`src/rtl/apb_mem_window_bridge.sv`:
```
// apb_mem_window_bridge
//   APB slave that exposes NUM_MEM SRAM tables as APB address windows. Each
//   table entry is MEM_DW bits and occupies WPE 32-bit APB words. Writes fill
//   a per-window staging register and commit to memory on the final word of
//   the entry. Reads pull a whole entry into a per-window hold register, so
//   later reads of other words of that entry are served without memory traffic.
//
// Ports
//   clk, rst                 clock, synchronous active-high reset
//   psel/penable/pwrite      APB control
//   paddr, pwdata            APB byte address and write data
//   prdata, pready, pslverr  registered APB response (one-cycle pulse)
//   mem_en, mem_we           per-memory strobes (one-hot or zero)
//   mem_addr, mem_wdata      shared entry address / write data (0 when idle)
//   mem_rdata                packed read data, memory i at [i*MEM_DW +: MEM_DW]
module apb_mem_window_bridge #(
  parameter int          NUM_MEM    = 2,
  parameter int          MEM_DW     = 63,
  parameter int          DEPTH      = 20,
  parameter int          MEM_AW     = 5,
  parameter logic [31:0] WIN_BASE   = 32'h0,
  parameter logic [31:0] WIN_STRIDE = 32'h100,
  parameter int          MEM_RD_LAT = 1
) (
  input  logic                      clk,
  input  logic                      rst,
  input  logic                      psel,
  input  logic                      penable,
  input  logic                      pwrite,
  input  logic [31:0]               paddr,
  input  logic [31:0]               pwdata,
  output logic [31:0]               prdata,
  output logic                      pready,
  output logic                      pslverr,
  output logic [NUM_MEM-1:0]        mem_en,
  output logic [NUM_MEM-1:0]        mem_we,
  output logic [MEM_AW-1:0]         mem_addr,
  output logic [MEM_DW-1:0]         mem_wdata,
  input  logic [NUM_MEM*MEM_DW-1:0] mem_rdata
);

  localparam int WPE = (MEM_DW + 31) / 32;
  localparam int ESH = $clog2(WPE) + 2;
  localparam int WORDW = (ESH > 2) ? ESH - 2 : 1;
  localparam int WINW = (NUM_MEM > 1) ? $clog2(NUM_MEM) : 1;
  localparam logic [31:0] WIN_SPAN = 32'(DEPTH) << ESH;

  typedef enum logic [2:0] {IDLE, RESP, WR_COMMIT, RD_ISSUE, RD_WAIT} stateT;

  stateT state;
  logic [1:0] waitCnt;

  logic [WPE*32-1:0] staging [NUM_MEM];
  logic [MEM_DW-1:0] hold [NUM_MEM];
  logic [MEM_AW-1:0] holdAddr [NUM_MEM];
  logic [NUM_MEM-1:0] holdVld;

  logic [WINW-1:0] reqWin;
  logic [MEM_AW-1:0] reqEntry;
  logic [WORDW-1:0] reqWord;

  logic decHit;
  logic decErr;
  logic [WINW-1:0] decWin;
  logic [31:0] decOff;
  logic [MEM_AW-1:0] decEntry;
  logic [WORDW-1:0] decWord;
  logic decLast;
  logic decHoldHit;
  logic [WPE*32-1:0] stageNext;
  logic [WPE*32-1:0] holdPad;
  logic [31:0] holdWord;
  logic [MEM_DW-1:0] capData;
  logic [WPE*32-1:0] capPad;
  logic [31:0] capWord;

  // Window decode of the current APB address. Windows never overlap, so at
  // most one iteration matches. With a single word per entry there are no
  // word-select bits and the word index is forced to zero.
  always_comb begin
    decHit = 1'b0;
    decWin = '0;
    decOff = '0;
    for (int i = 0; i < NUM_MEM; i++) begin
      if (paddr >= WIN_BASE + 32'(i) * WIN_STRIDE &&
          paddr < WIN_BASE + 32'(i) * WIN_STRIDE + WIN_SPAN) begin
        decHit = 1'b1;
        decWin = WINW'(i);
        decOff = paddr - (WIN_BASE + 32'(i) * WIN_STRIDE);
      end
    end
    decEntry = MEM_AW'(decOff >> ESH);
    decWord = (ESH > 2) ? WORDW'(decOff >> 2) : '0;
    decLast = (32'(decWord) == 32'(WPE - 1));
    decErr = (paddr[1:0] != 2'b00) || !decHit || (32'(decWord) >= 32'(WPE));
    decHoldHit = holdVld[decWin] && (holdAddr[decWin] == decEntry);
  end

  // Staging image with the incoming word merged in; this is both the next
  // staging value and, on the final word, the data committed to memory.
  // Bits of the final word above MEM_DW fall off when it is truncated.
  always_comb begin
    stageNext = staging[decWin];
    stageNext[decWord*32 +: 32] = pwdata;
  end

  // Word selection for read hits (from hold) and read misses (from the
  // memory slice being captured), zero-extended to the full word grid.
  always_comb begin
    holdPad = '0;
    holdPad[MEM_DW-1:0] = hold[decWin];
    holdWord = holdPad[decWord*32 +: 32];
    capData = mem_rdata[reqWin*MEM_DW +: MEM_DW];
    capPad = '0;
    capPad[MEM_DW-1:0] = capData;
    capWord = capPad[reqWord*32 +: 32];
  end

  // Access FSM. All outputs are registered and default to zero every cycle,
  // so each response and memory strobe is a single-cycle pulse and reset in
  // any state drops them in the following cycle and discards in-flight reads.
  always_ff @(posedge clk) begin
    if (rst) begin
      state <= IDLE;
      waitCnt <= '0;
      pready <= 1'b0;
      pslverr <= 1'b0;
      prdata <= '0;
      mem_en <= '0;
      mem_we <= '0;
      mem_addr <= '0;
      mem_wdata <= '0;
      holdVld <= '0;
      reqWin <= '0;
      reqEntry <= '0;
      reqWord <= '0;
      for (int i = 0; i < NUM_MEM; i++) begin
        staging[i] <= '0;
        hold[i] <= '0;
        holdAddr[i] <= '0;
      end
    end else begin
      pready <= 1'b0;
      pslverr <= 1'b0;
      prdata <= '0;
      mem_en <= '0;
      mem_we <= '0;
      mem_addr <= '0;
      mem_wdata <= '0;
      case (state)
        IDLE: begin
          if (psel && penable) begin
            reqWin <= decWin;
            reqEntry <= decEntry;
            reqWord <= decWord;
            if (decErr) begin
              pready <= 1'b1;
              pslverr <= 1'b1;
              prdata <= 32'hBADD_C0DE;
              state <= RESP;
            end else if (pwrite) begin
              staging[decWin] <= stageNext;
              pready <= 1'b1;
              if (decLast) begin
                mem_en <= NUM_MEM'(1) << decWin;
                mem_we <= NUM_MEM'(1) << decWin;
                mem_addr <= decEntry;
                mem_wdata <= stageNext[MEM_DW-1:0];
                // Hold mirrors committed memory, so drop it if overwritten.
                if (decHoldHit) holdVld[decWin] <= 1'b0;
                state <= WR_COMMIT;
              end else begin
                state <= RESP;
              end
            end else if (decHoldHit) begin
              pready <= 1'b1;
              prdata <= holdWord;
              state <= RESP;
            end else begin
              mem_en <= NUM_MEM'(1) << decWin;
              mem_addr <= decEntry;
              state <= RD_ISSUE;
            end
          end
        end
        RESP, WR_COMMIT: state <= IDLE;
        RD_ISSUE: begin
          waitCnt <= '0;
          state <= RD_WAIT;
        end
        RD_WAIT: begin
          if (waitCnt == 2'(MEM_RD_LAT - 1)) begin
            hold[reqWin] <= capData;
            holdAddr[reqWin] <= reqEntry;
            holdVld[reqWin] <= 1'b1;
            pready <= 1'b1;
            prdata <= capWord;
            state <= RESP;
          end else begin
            waitCnt <= waitCnt + 2'd1;
          end
        end
        default: state <= IDLE;
      endcase
    end
  end

endmodule

```
`config.mk`:
```
export PLATFORM = asap7
export DESIGN_NAME = apb_mem_window_bridge
export DESIGN_NICKNAME = d
export VERILOG_FILES = /design/src/rtl/apb_mem_window_bridge.sv
export SDC_FILE = /design/constraint.sdc
export NUM_CORES = 1
export LEC_CHECK = 0
export BUFFER_PORTS_ARGS = -buffer_cell BUFx2_ASAP7_75t_R
export CORE_AREA = 1 1 23.9 24.1
export CORNER = BC
export CTS_CLUSTER_SIZE = 25
export DETAILED_ROUTE_END_ITERATION = 16
export DIE_AREA = 0 0 24.9 25.1
export GPL_TIMING_DRIVEN = 1
export PLACE_DENSITY = 0.76
export RECOVER_POWER = 50
export SETUP_SLACK_MARGIN = 50.0
export SYNTH_ARGS = -nofsm -noshare
export SYNTH_HDL_FRONTEND = slang
export SYNTH_SLANG_ARGS = --single-unit
```
`constraint.sdc`:
```
# times in ps, capacitances in fF
create_clock -name clk -period 300 [get_ports clk]
set_input_delay 15 -clock clk [delete_from_list [all_inputs] [get_ports clk]]
set_output_delay 15 -clock clk [all_outputs]
set_load 10 [all_outputs]
```
## Word-level counts from Yosys, hierarchy flattened

Memory sizes are Yosys's and may differ from the RTL's.
Cells that the tools add are included.
W data, S select, Z words.

| word-level totals | value |
|---|---|
| flip-flop bits (word level) | 120 |
| latch bits | 0 |
| RAM bits | 264 |
| bits in read-only memories | 0 |
| bits of input ports | 195 |
| word-level logic and storage cells | 140 |
| memories kept | 3 |

Memories:

| name | words | bits a word | rd ports | clocked after memory_dff | write ports | line | RTL |
|---|---|---|---|---|---|---|---|
| staging | 2 | 64 | 1 | 0 | 2 | 53 | `logic [WPE*32-1:0] staging [NUM_MEM];` |
| hold | 2 | 63 | 1 | 0 | 2 | 54 | `logic [MEM_DW-1:0] hold [NUM_MEM];` |
| holdAddr | 2 | 5 | 1 | 0 | 2 | 55 | `logic [MEM_AW-1:0] holdAddr [NUM_MEM];` |

| operators by class | value |
|---|---|
| add/subtract/negate cells | 3 |
| $mul | 1 |
| divide/modulo/power cells | 0 |
| $lt $le $gt $ge | 7 |
| equality and inequality tests | 10 |
| shifts and indexed selects | 6 |
| multiplexer cells | 67 |
| bitwise logic cells | 7 |
| reductions and logical operators | 23 |

Operator list:

| operator | count |
|---|---|
| $mux W32 | 5 |
| $shiftx A64 B7 Y32 | 2 |
| $shiftx A126 B8 Y63 | 1 |
| $bwmux W64 | 1 |
| $mux W64 | 1 |
| $pmux W32 S2 | 1 |
| $reduce_or A64 Y1 | 1 |
| $shift A32 B34 Y64 const A | 1 |
| $shiftx A32 B34 Y64 | 1 |
| $mux W63 | 1 |
| $reduce_or A63 Y1 | 1 |
| $neg A6 Y34 | 1 |
| $ge A32 B9 Y1 const B | 1 |
| $lt A32 B8 Y1 const B | 1 |
| $lt A32 B9 Y1 const B | 1 |
| $mux W1 | 30 |
| $mux W2 | 12 |
| $mux W5 | 4 |
| $mux W8 | 2 |
| $ne A2 B2 Y1 const B | 7 |
| $mux W3 | 4 |
| $reduce_or A5 Y1 | 2 |
| $pmux W3 S3 | 1 |
| $pmux W2 S2 | 2 |
| 26 further kinds | 40 |

## Depth between registers and ports, before layout

Gate-level depths: netlist (run 1).

| logic depth | value |
|---|---|
| word-level depth | 15 |
| mapped depth | 11 |
| depth with buffers taken out | 7 |

## Worst setup path before layout (run 1)

Ideal clock, no wire load.

| path | value |
|---|---|
| path type | input -> register |
| from | input port paddr[13] |
| to | memory staging[0][10] in the netlist's numbering |
| arrival time | 242.2 ps |
| required time | 284.9 ps |
| path slack | 42.7 ps |
| stages | 10 |
| path buffers | 3 |
| cell sequence | OR4x1 BUFx3 OR3x1 OR5x1 OR4x1 OR2x2 BUFx6f BUFx4f OAI21x1 OA21x2 |

RTL lines:

| what | line | RTL |
|---|---|---|
| start: declaration | 30 | `input logic [31:0] paddr,` |
| end: declaration | 53 |  |

==> impl_metrics.yaml, run 1 <==
critical_path:
  reg2reg_depth: 7
  criticalPathCategory: "reg2reg"
  r2r-end: "hold[1][50]"
  worstPathMaxFanout: 19
  critPathLaunch: "state[1]"
  crit_chain: "AND2x2 -> NAND2x1 -> NOR2x1 -> AND3x1 -> BUFx2 -> OR3x1 -> OAI21x1"
  critPathCapture: "hold[1][50]"
  worst_ep_required_time_ps: 352
  r2r_slack_ps: 32
  r2r-start: "state[1]"
  critPathCaptureType: "flop"
  crit_slowest_cell: "DFFHQNx1"
  crit_arrival_ps: 321
  startpoint_type: "flop"
  cpPeakStageDelay_ps: 50
synthesis:
  yosys.area.top_type_share_pct: 40.13
  synthTopCellsByArea: "DFFHQNx1 (40%), OA211x2 (8.2%), OA21x2 (6.5%), OAI21x1 (6.1%), BUFx2 (5.6%)"
  syn-num-nets: 2048
  synth.avg_cell_area_um2: 0.1255
  syn_area_um2: 232.5
  synth-seq-area-share_pct: 40.13
  synth-seq-cells: 320
  syn_inst: 1853
  synth.yosys.warnings: 1
  yosys.area.top_type: "DFFHQNx1"
  ys_types: 26
floorplanning:
  initial_utilization_pct: 44.36
  placementRows: 85
  io_pins: 301
  die_y_um: 25.10
  die_w_um: 24.90
  die-area_um2: 625.0
  core-area_um2: 524.2
drt:
  m3WireLength_um: 3463
  wl_m4_um: 964
  vias: 21110
  route.detailed.drc: 0
  ant_nets: 0
  drtIter0Drc: 580
  wl_m2_um: 2130
  wirelength_um: 6789
  avgViaCountPerCell: 7.520
  avgRoutedWirePerCell_um: 2.419
  dr.pass1.iters: 4
global_route:
  grt_usage_pct: 11.96
  grt_start_max_net_pins: 67
  grt_pass1_wl_um: 9831
  grt_pass1_vias: 19104
  grt.overflow.total: 0
power:
  power.leakage_nw: 198.6
  total_power_w: 0.003240
  ir_worst_vdd_mv: 4.863
  p_per_area_nw_per_um2: 10770
timing:
  hold_viol: 0
  setup_viol: 0
  period_needed_ps: 268.2
  fmax_mhz: 3728
  final.setup_skew_ps: 7.434
  rsz0062_at_grt: "yes"
  fin_crit_sh_pct: 89.41
  final.setup.tns_ps: 0
  report.final.slew_viol_count: 0
  tightest_slew_ps: 223.0
  slew_headroom_pct: 30.31
cts:
  cts.path.max_buffers: 3
  cts_tree: "built"
  h-tree-depth: 1
  clock_sinks: 320
  cts_made_buffers: 18
  clk_latency_ps: 69
  clockRootBuffer: "BUFx8"
  clk_pin_slew_ps: 16
cells_and_area:
  fin_cells: 2807
  num_antenna_cells: 0
  nNetsFinal: 2822
  nFillCells: 2314
  regArea_um2: 93.33
  synthToLayoutAreaGrowth_pct: 29.31
  drive_gt1_share_pct: 51.95
  multi_input_area_um2: 114.7
run:
  drv_cap: 0
place:
  place_inst: 2187
  io_buffers: 300
  globalplace.congestion: 0.5633
  post-dp-hpwl_um: 3937
worst_hold_path:
  hold_path_class: "in2reg"
outcome:
  outcome: "finished clean"
-- worst min path at each step --
stage	from	to	slack (ps)	cells past startpoint
2_1_floorplan	mem_rdata[97]	hold[1][34]	17	2
3_3_place_gp	mem_rdata[115]	hold[1][52]	31	3
3_5_place_dp	mem_rdata[119]	hold[1][56]	31	3
4_1_cts	pwrite	state[1]	-19	3
5_1_grt	psel	reqWin	-0.01	4
6_report	mem_rdata[42]	hold[0][42]	1	5
-- power breakdown --
part | leakage (nW) | internal [W] | switching, W
Clock | 6.71 | 0.000617 | 0.000576
Combinational | 139 | 0.000225 | 0.000204
Sequential | 52.8 | 0.00161 | 0.00000399
-- layer usage --
layer | GRT usage [%] | up-vias | share of wire (%)
M1 | - | 7989 | -
M2 | 26.69 | 11042 | 31
M3 | 25.40 | 1845 | 51
M4 | 3.336 | 230 | 14
M5 | 2.472 | 4 | 3.4
M6 | 0 | 0 | 0.015
M7 | 0 | - | 0
-- logic make-up (layout without fill, tap and decap cells) --
kind of cell	Yosys count	in the layout	share of synthesized area (%)
AO/OA/AOI/OAI	649	649	30.77
buffers and inverters	422	1206	10.56
flip-flops	320	320	40.13
AND/OR/NAND/NOR	462	462	18.54
-- layout by cell type (no fill, tap or decap), drive strengths merged --
master / Yosys / layout
INV: 232 / 235
OA211: 164 / 164
AND5: 70 / 70
AOI211: 1 / 1
OR3: 107 / 107
NOR3: 1 / 1
NOR2: 24 / 24
AND3: 11 / 11
OA31: 5 / 5
BUF: 190 / 971
OR4: 33 / 33
AO21: 123 / 123
AND2: 68 / 68
AOI21: 52 / 52
OR2: 7 / 7
AO221: 35 / 35
OA21: 148 / 148
OR5: 2 / 2
DFFHQN: 320 / 320
OAI21: 121 / 121
AND4: 3 / 3
NAND2: 136 / 136
-- worst max-delay path, delay by kind of cell, from the launching register on --
kind | cells | cell delay (ps)
compound gates | 1 | 8
flops | 1 | 50
buf+inv | 1 | 46
simple gates | 5 | 138
-- layout make-up --
type                            count  share of cell area (%)
Multi-Input combinational cell   1111                   38.15
Sequential cell                   320                   31.04
Timing Repair Buffer              944                   23.48
Inverter                          232                   3.375
Clock buffer                       27                   2.211
Tap cell                          170                   1.649
Clock inverter                      3                 0.09698
-- state kept, by name, indices dropped and copies added, names as in the netlist --
signal / cells
staging: 64
holdVld: 2
mem_en: 2
holdAddr: 10
mem_addr: 5
reqWin: 1
pready: 1
waitCnt: 2
state: 3
mem_we: 2
reqEntry: 5
pslverr: 1
mem_wdata: 63
reqWord: 1
prdata: 32
hold: 126
-- synth_stat cells (all sizes together) --
master / number
OA21: 148
OAI21: 121
OR2: 7
NOR2: 24
OA31: 5
NAND2: 136
NOR3: 1
OA211: 164
AND5: 70
DFFHQN: 320
BUF: 190
AND3: 11
AO221: 35
AOI21: 52
AO21: 123
OR4: 33
OR3: 107
AND4: 3
AOI211: 1
INV: 232
AND2: 68
OR5: 2
-- timing repair --
action / 4_1_cts / 5_1_grt
hold endpoints to repair: 279 / 120
setup buffers: 0 / 0
gates resized for setup: 0 / 5
hold buffers: 444 / 146
endpoints found under the setup margin: 0 / 139
-- stage by stage --
step	util [%]	hold slack (ps)	cell area, um^2	worst slack, ps
finish	57.36	1.351	300.7	31.76
global route	57.36	-0.01383	300.7	26.73
CTS	55.37	-18.70	290.2	52.88
detailed placement	47.87	30.64	250.9	23.02
global placement	47.87	30.51	250.9	22.17
floorplan	-	17.43	232.6	50.62
(Power assumes the default switching activity.)
==> inputs of run 2 (changes only) <==
CELL_PAD_IN_SITES_DETAIL_PLACEMENT = 0   (was unset)
CELL_PAD_IN_SITES_GLOBAL_PLACEMENT = 2   (was unset)
CORE_AREA = 1 1 26.2 26.4   (was 1 1 23.9 24.1)
DIE_AREA = 0 0 27.2 27.4   (was 0 0 24.9 25.1)
PLACE_DENSITY = 0.93   (was 0.76)
==> run 2 against run 1 <==
Effect of this change:
- first-iteration DRC count is 16% higher
- worst setup slack better by 2.6 ps
- global-route usage is 1.7 points lower
- clock power is 10% higher
- fmax is 0.99% higher
- count of clock-buffer cells in the layout stayed put
- critical path type unchanged
==> impl_metrics.yaml, run 2 (synthesis gave the netlist of run 1 again) <==
drt:
  avgViaCountPerCell: 7.150
  avgRoutedWirePerCell_um: 2.343
  drtIter0Drc: 672
  wirelength_um: 6795
  vias: 20735
  ant_nets: 0
  dr.pass1.iters: 4
  route.detailed.drc: 0
power:
  p_seq_share_pct: 48.3
  netSwitchingPower_w: 0.0007956
  share_comb_of_total_power_pct: 12.6
  p_int_w: 0.002547
  p_per_area_nw_per_um2: 10930
  clkPwrFrac_pct: 39.1
  ir_worst_vdd_mv: 5.208
  sw_frac_of_total_pct: 23.80
  power.leakage_nw: 203.5
cells_and_area:
  top_register: "hold"
  final_common_cell: "BUFx2"
  synthToLayoutAreaGrowth_pct: 31.56
  reg_top3: "hold x126, staging x64, mem_wdata x63"
  nNetsFinal: 2852
  drive_gt1_share_pct: 52.61
  largest_reg_flops: 126
  num_antenna_cells: 0
  final_util_pct: 48.41
  final_cell_mix: "BUFx2 (917), DFFHQNx1 (319), INVx1 (232)"
cts:
  cts_made_buffers: 18
  h-tree-depth: 1
  cts.path.max_buffers: 3
  clockRootBuffer: "BUFx8"
  cts_tree: "built"
  clk_latency_ps: 69
  clock_sinks: 320
  clk_pin_slew_ps: 15
critical_path:
  criticalPathCategory: "reg2reg"
  crit_slowest_cell: "DFFHQNx1"
  crit_chain: "NAND2x1 -> OR3x1 -> BUFx2 -> OR3x2 -> BUFx2 -> OAI21x1 -> OA21x2 -> BUFx2"
  critPathCaptureType: "flop"
  cpMostUsedCell: "BUFx2"
  worst_ep_required_time_ps: 360
  worstPathMaxFanout: 24
  cpLargestDelayFamily: "buffers and inverters"
  startpoint_type: "flop"
  crit_buf_inv: 3
  crit_arrival_ps: 326
  cpPeakStageDelay_ps: 49
outcome:
  outcome: "finished clean"
floorplanning:
  core-area_um2: 631.9
  die_w_um: 27.20
  initial_utilization_pct: 36.80
  io_pins: 301
  die_y_um: 27.40
  die-area_um2: 745.3
  placementRows: 93
timing:
  fmax_mhz: 3765
  rsz0062_at_grt: "no"
  report.final.slew_viol_count: 0
  slew_headroom_pct: 32.62
  final.setup.tns_ps: 0
  final.setup_skew_ps: 6.327
  fin_crit_sh_pct: 88.54
  period_needed_ps: 265.6
  hold_viol: 0
  tightest_slew_ps: 215.6
  setup_viol: 0
place:
  globalplace.congestion: 0.5666
  io_buffers: 300
  post-dp-hpwl_um: 4262
run:
  drv_cap: 0
worst_hold_path:
  hold_path_class: "in2reg"
global_route:
  grt.overflow.total: 0
  grt_pass1_vias: 18940
  grt_pass1_wl_um: 10030
  grt_start_max_net_pins: 88
  grt_usage_pct: 10.30
run 2: cell types whose count changed in the layout (fill, tap and decap cells not counted), moves of 2 or more:
cell,delta
BUFx2,+19
BUFx24,+2
BUFx3,+8
BUFx6f,-2
run 2: cell type report:
class	count	area, um^2
Clock inverter	3	0.2916
Inverter	232	10.15
Clock buffer	27	7.538
Sequential cell	320	93.33
Tap cell	233	6.794
Multi-Input combinational cell	1111	114.8
Fill cell	2946	326.0
Timing Repair Buffer	974	72.99
run 2: power by group through the flow:
stage / logic, W / clock network (W) / registers [W]
finish: 0.000420 / 0.00131 / 0.00162
global route: 0.000436 / 0.00136 / 0.00161
CTS: 0.000376 / 0.00132 / 0.00162
detailed placement: 0.000279 / 0 / 0.00167
global placement: 0.000279 / 0 / 0.00167
floorplan: 0.000180 / 0 / 0.00167
run 2: worst reg2reg max path: cells and delay by family (launching register included):
kind	cells	stage delay [ps]
buffers and inverters	3	90
AND/OR/NAND/NOR	3	89
flip-flops	1	49
AO/OA/AOI/OAI	2	30
run 2: per-layer routing:
metal	up-vias	routed length [um]	global-route usage (%)
M7	-	0	0
M4	195	778	2.837
M6	0	0	0
M1	8049	-	-
M3	1488	3378	21.49
M5	0	199	2.041
M2	11003	2439	23.52
run 2: repair_timing:
action | in CTS | in global routing
hold buffers | 461 | 145
endpoints found under the setup margin | 0 | 74
resized for setup | 0 | 9
setup buffers | 0 | 2
hold endpoints to repair | 270 | 153
run 2: final timing paths:
| path | from | endpoint | slack [ps] | cells after the start |
|---|---|---|---|---|
| setup / recovery | waitCnt[0] | hold[1][22] | 34 | 8 |
| hold / removal | mem_rdata[20] | hold[0][20] | 3 | 5 |
| hold reg to reg | reqEntry[4] | holdAddr[1][4] | 40 | 1 |
| setup reg to reg | waitCnt[0] | hold[1][22] | 34 | 8 |
run 2: through the flow:
stage / instances / hold slack [ps] / worst slack [ps] / power [W] / area, um^2
after detailed placement: 2261 / 30.74 / 11.96 / 0.001950 / 253.7
final: 2900 / 2.668 / 34.39 / 0.003343 / 305.9
after CTS: 2752 / -32.00 / 52.07 / 0.003312 / 295.1
after global placement: 2261 / 30.34 / 13.05 / 0.001950 / 253.7
after global routing: 2900 / 0.4902 / 29.97 / 0.003408 / 305.9
after floorplan: 1853 / 17.43 / 50.62 / 0.001850 / 232.6
==> inputs of run 3 (changes only) <==
BUFFER_PORTS_ARGS = -buffer_cell BUFx3_ASAP7_75t_R   (was -buffer_cell BUFx2_ASAP7_75t_R)
==> run 3 against run 2 <==
Effect of this change:
- routed wire length decreased by 0.31%
- sequential cell count unchanged
- hold slack got worse by 0.67 ps
- non-clock buffer count decreased by 3
- sequential power about the same
- via count increased by 0.41%
- worst setup slack got worse by 1.4 ps
- clock power decreased by 8%
- clock skew decreased by 0.27 ps
==> impl_metrics.yaml, run 3 (synthesis gave the netlist of run 1 again) <==
global_route:
  grt_start_max_net_pins: 77
  grt_pass1_vias: 18757
  grt.overflow.total: 0
  grt_pass1_wl_um: 9925
  grt_usage_pct: 10.21
critical_path:
  crit_arrival_ps: 333
  worst_ep_required_time_ps: 366
  critPathCaptureType: "flop"
  worstPathMaxFanout: 62
  criticalPathCategory: "reg2reg"
  startpoint_type: "flop"
power:
  sw_frac_of_total_pct: 24.04
  ir_worst_vdd_mv: 4.486
  clkPwrFrac_pct: 36.7
  p_per_area_nw_per_um2: 10640
  p_int_w: 0.002489
  power.leakage_nw: 205.3
  p_seq_share_pct: 49.3
  netSwitchingPower_w: 0.0007878
  share_comb_of_total_power_pct: 14.0
cts:
  clk_latency_ps: 69
  cts_tree: "built"
  h-tree-depth: 1
  cts_made_buffers: 18
  clock_sinks: 320
  cts.path.max_buffers: 3
  clk_pin_slew_ps: 15
  clockRootBuffer: "BUFx8"
timing:
  fmax_mhz: 3746
  setup_ws_ps: 33.02
  hold_viol: 0
  final.setup_skew_ps: 6.055
  final.setup.tns_ps: 0
  fin_hold_ws_ps: 1.993
  rsz0062_at_grt: "no"
  report.final.slew_viol_count: 0
  period_needed_ps: 267.0
  fin_crit_sh_pct: 88.99
  setup_viol: 0
  tightest_slew_ps: 211.9
  slew_headroom_pct: 33.77
floorplanning:
  die_y_um: 27.40
  placementRows: 93
  core-area_um2: 631.9
  initial_utilization_pct: 36.80
  io_pins: 301
  die-area_um2: 745.3
  die_w_um: 27.20
cells_and_area:
  largest_reg_flops: 126
  fin_cells: 2897
  nNetsFinal: 2849
  drive_gt1_share_pct: 52.59
  final_common_cell: "BUFx2"
  top_register: "hold"
  final_cell_mix: "BUFx2 (732), DFFHQNx1 (317), INVx1 (232)"
  final_util_pct: 48.73
  num_antenna_cells: 0
  synthToLayoutAreaGrowth_pct: 32.43
  reg_top3: "hold x126, staging x64, mem_wdata x63"
worst_hold_path:
  hold_path_class: "in2reg"
drt:
  vias: 20819
  avgRoutedWirePerCell_um: 2.338
  ant_nets: 0
  wl_m4_um: 789
  drtIter0Drc: 454
  avgViaCountPerCell: 7.186
  dr.pass1.iters: 4
  wirelength_um: 6774
  top_layer: "M5"
  route.detailed.drc: 0
  wl_m2_um: 2446
  m3WireLength_um: 3333
outcome:
  outcome: "finished clean"
place:
  post-place-ws_ps: 20.73
  globalplace.congestion: 0.5644
  place_inst: 2249
  io_buffers: 300
  post-dp-hpwl_um: 4170
run:
  drv_cap: 0
-- run 3: cell types whose count changed in the layout (fill, tap and decap cells not counted), sizes merged --
cell,delta
BUF,-3
-- run 3: layer usage --
layer / up-vias / global-route usage (%)
M1: 8043 / -
M2: 11095 / 23.33
M3: 1449 / 21.01
M4: 232 / 3.253
M5: 0 / 1.983
M6: 0 / 0
M7: - / 0
-- run 3: power groups by stage --
stage / clock (W) / sequential [W] / combinational (W)
floorplan: 0 / 0.00167 / 0.000180
finish: 0.00120 / 0.00162 / 0.000459
global placement: 0 / 0.00167 / 0.000301
global route: 0.00125 / 0.00161 / 0.000475
detailed placement: 0 / 0.00167 / 0.000302
CTS: 0.00121 / 0.00162 / 0.000411
-- run 3: final timing paths --
kind | start | to | slack (ps) | cells after the start
setup / recovery | state[0] | mem_wdata[28] | 33 | 6
setup reg to reg | state[0] | mem_wdata[28] | 33 | 6
hold / removal | mem_rdata[49] | hold[0][49] | 2 | 5
hold reg to reg | reqEntry[4] | holdAddr[1][4] | 38 | 1
-- run 3: timing repair --
item / 4_1_cts / 5_1_grt
resized for setup: 3 / 15
pin swaps: 0 / 2
setup buffers: 0 / 6
setup endpoints to repair: 46 / 137
hold buffers: 457 / 155
hold endpoints to repair: 270 / 118
-- run 3: critical path: stages, from the launching register on --
cell and delay (ps):
DFFHQNx1 49, AND2x2 29, NAND2x1 26, OR4x1 22, NOR2x1 13, BUFx6f 19
OA211x2 63
-- run 3: cell type report --
| cell class | count | area [um^2] |
|---|---|---|
| fill | 3068 | 323.9 |
| multi-input combinational | 1111 | 115.0 |
| sequential | 320 | 93.36 |
| timing repair buffer | 971 | 75.57 |
| inverter | 232 | 10.15 |
| tap | 233 | 6.794 |
| clock buffer | 27 | 6.736 |
| clock inverter | 3 | 0.2916 |
-- run 3: per-stage QoR --
| step | power [W] | instance area (um^2) |
|---|---|---|
| 5_1_grt | 0.003343 | 307.9 |
| 6_report | 0.003277 | 307.9 |
| 3_5_place_dp | 0.001973 | 257.3 |
| 3_3_place_gp | 0.001972 | 257.3 |
| 2_1_floorplan | 0.001850 | 232.6 |
| 4_1_cts | 0.003242 | 297.7 |
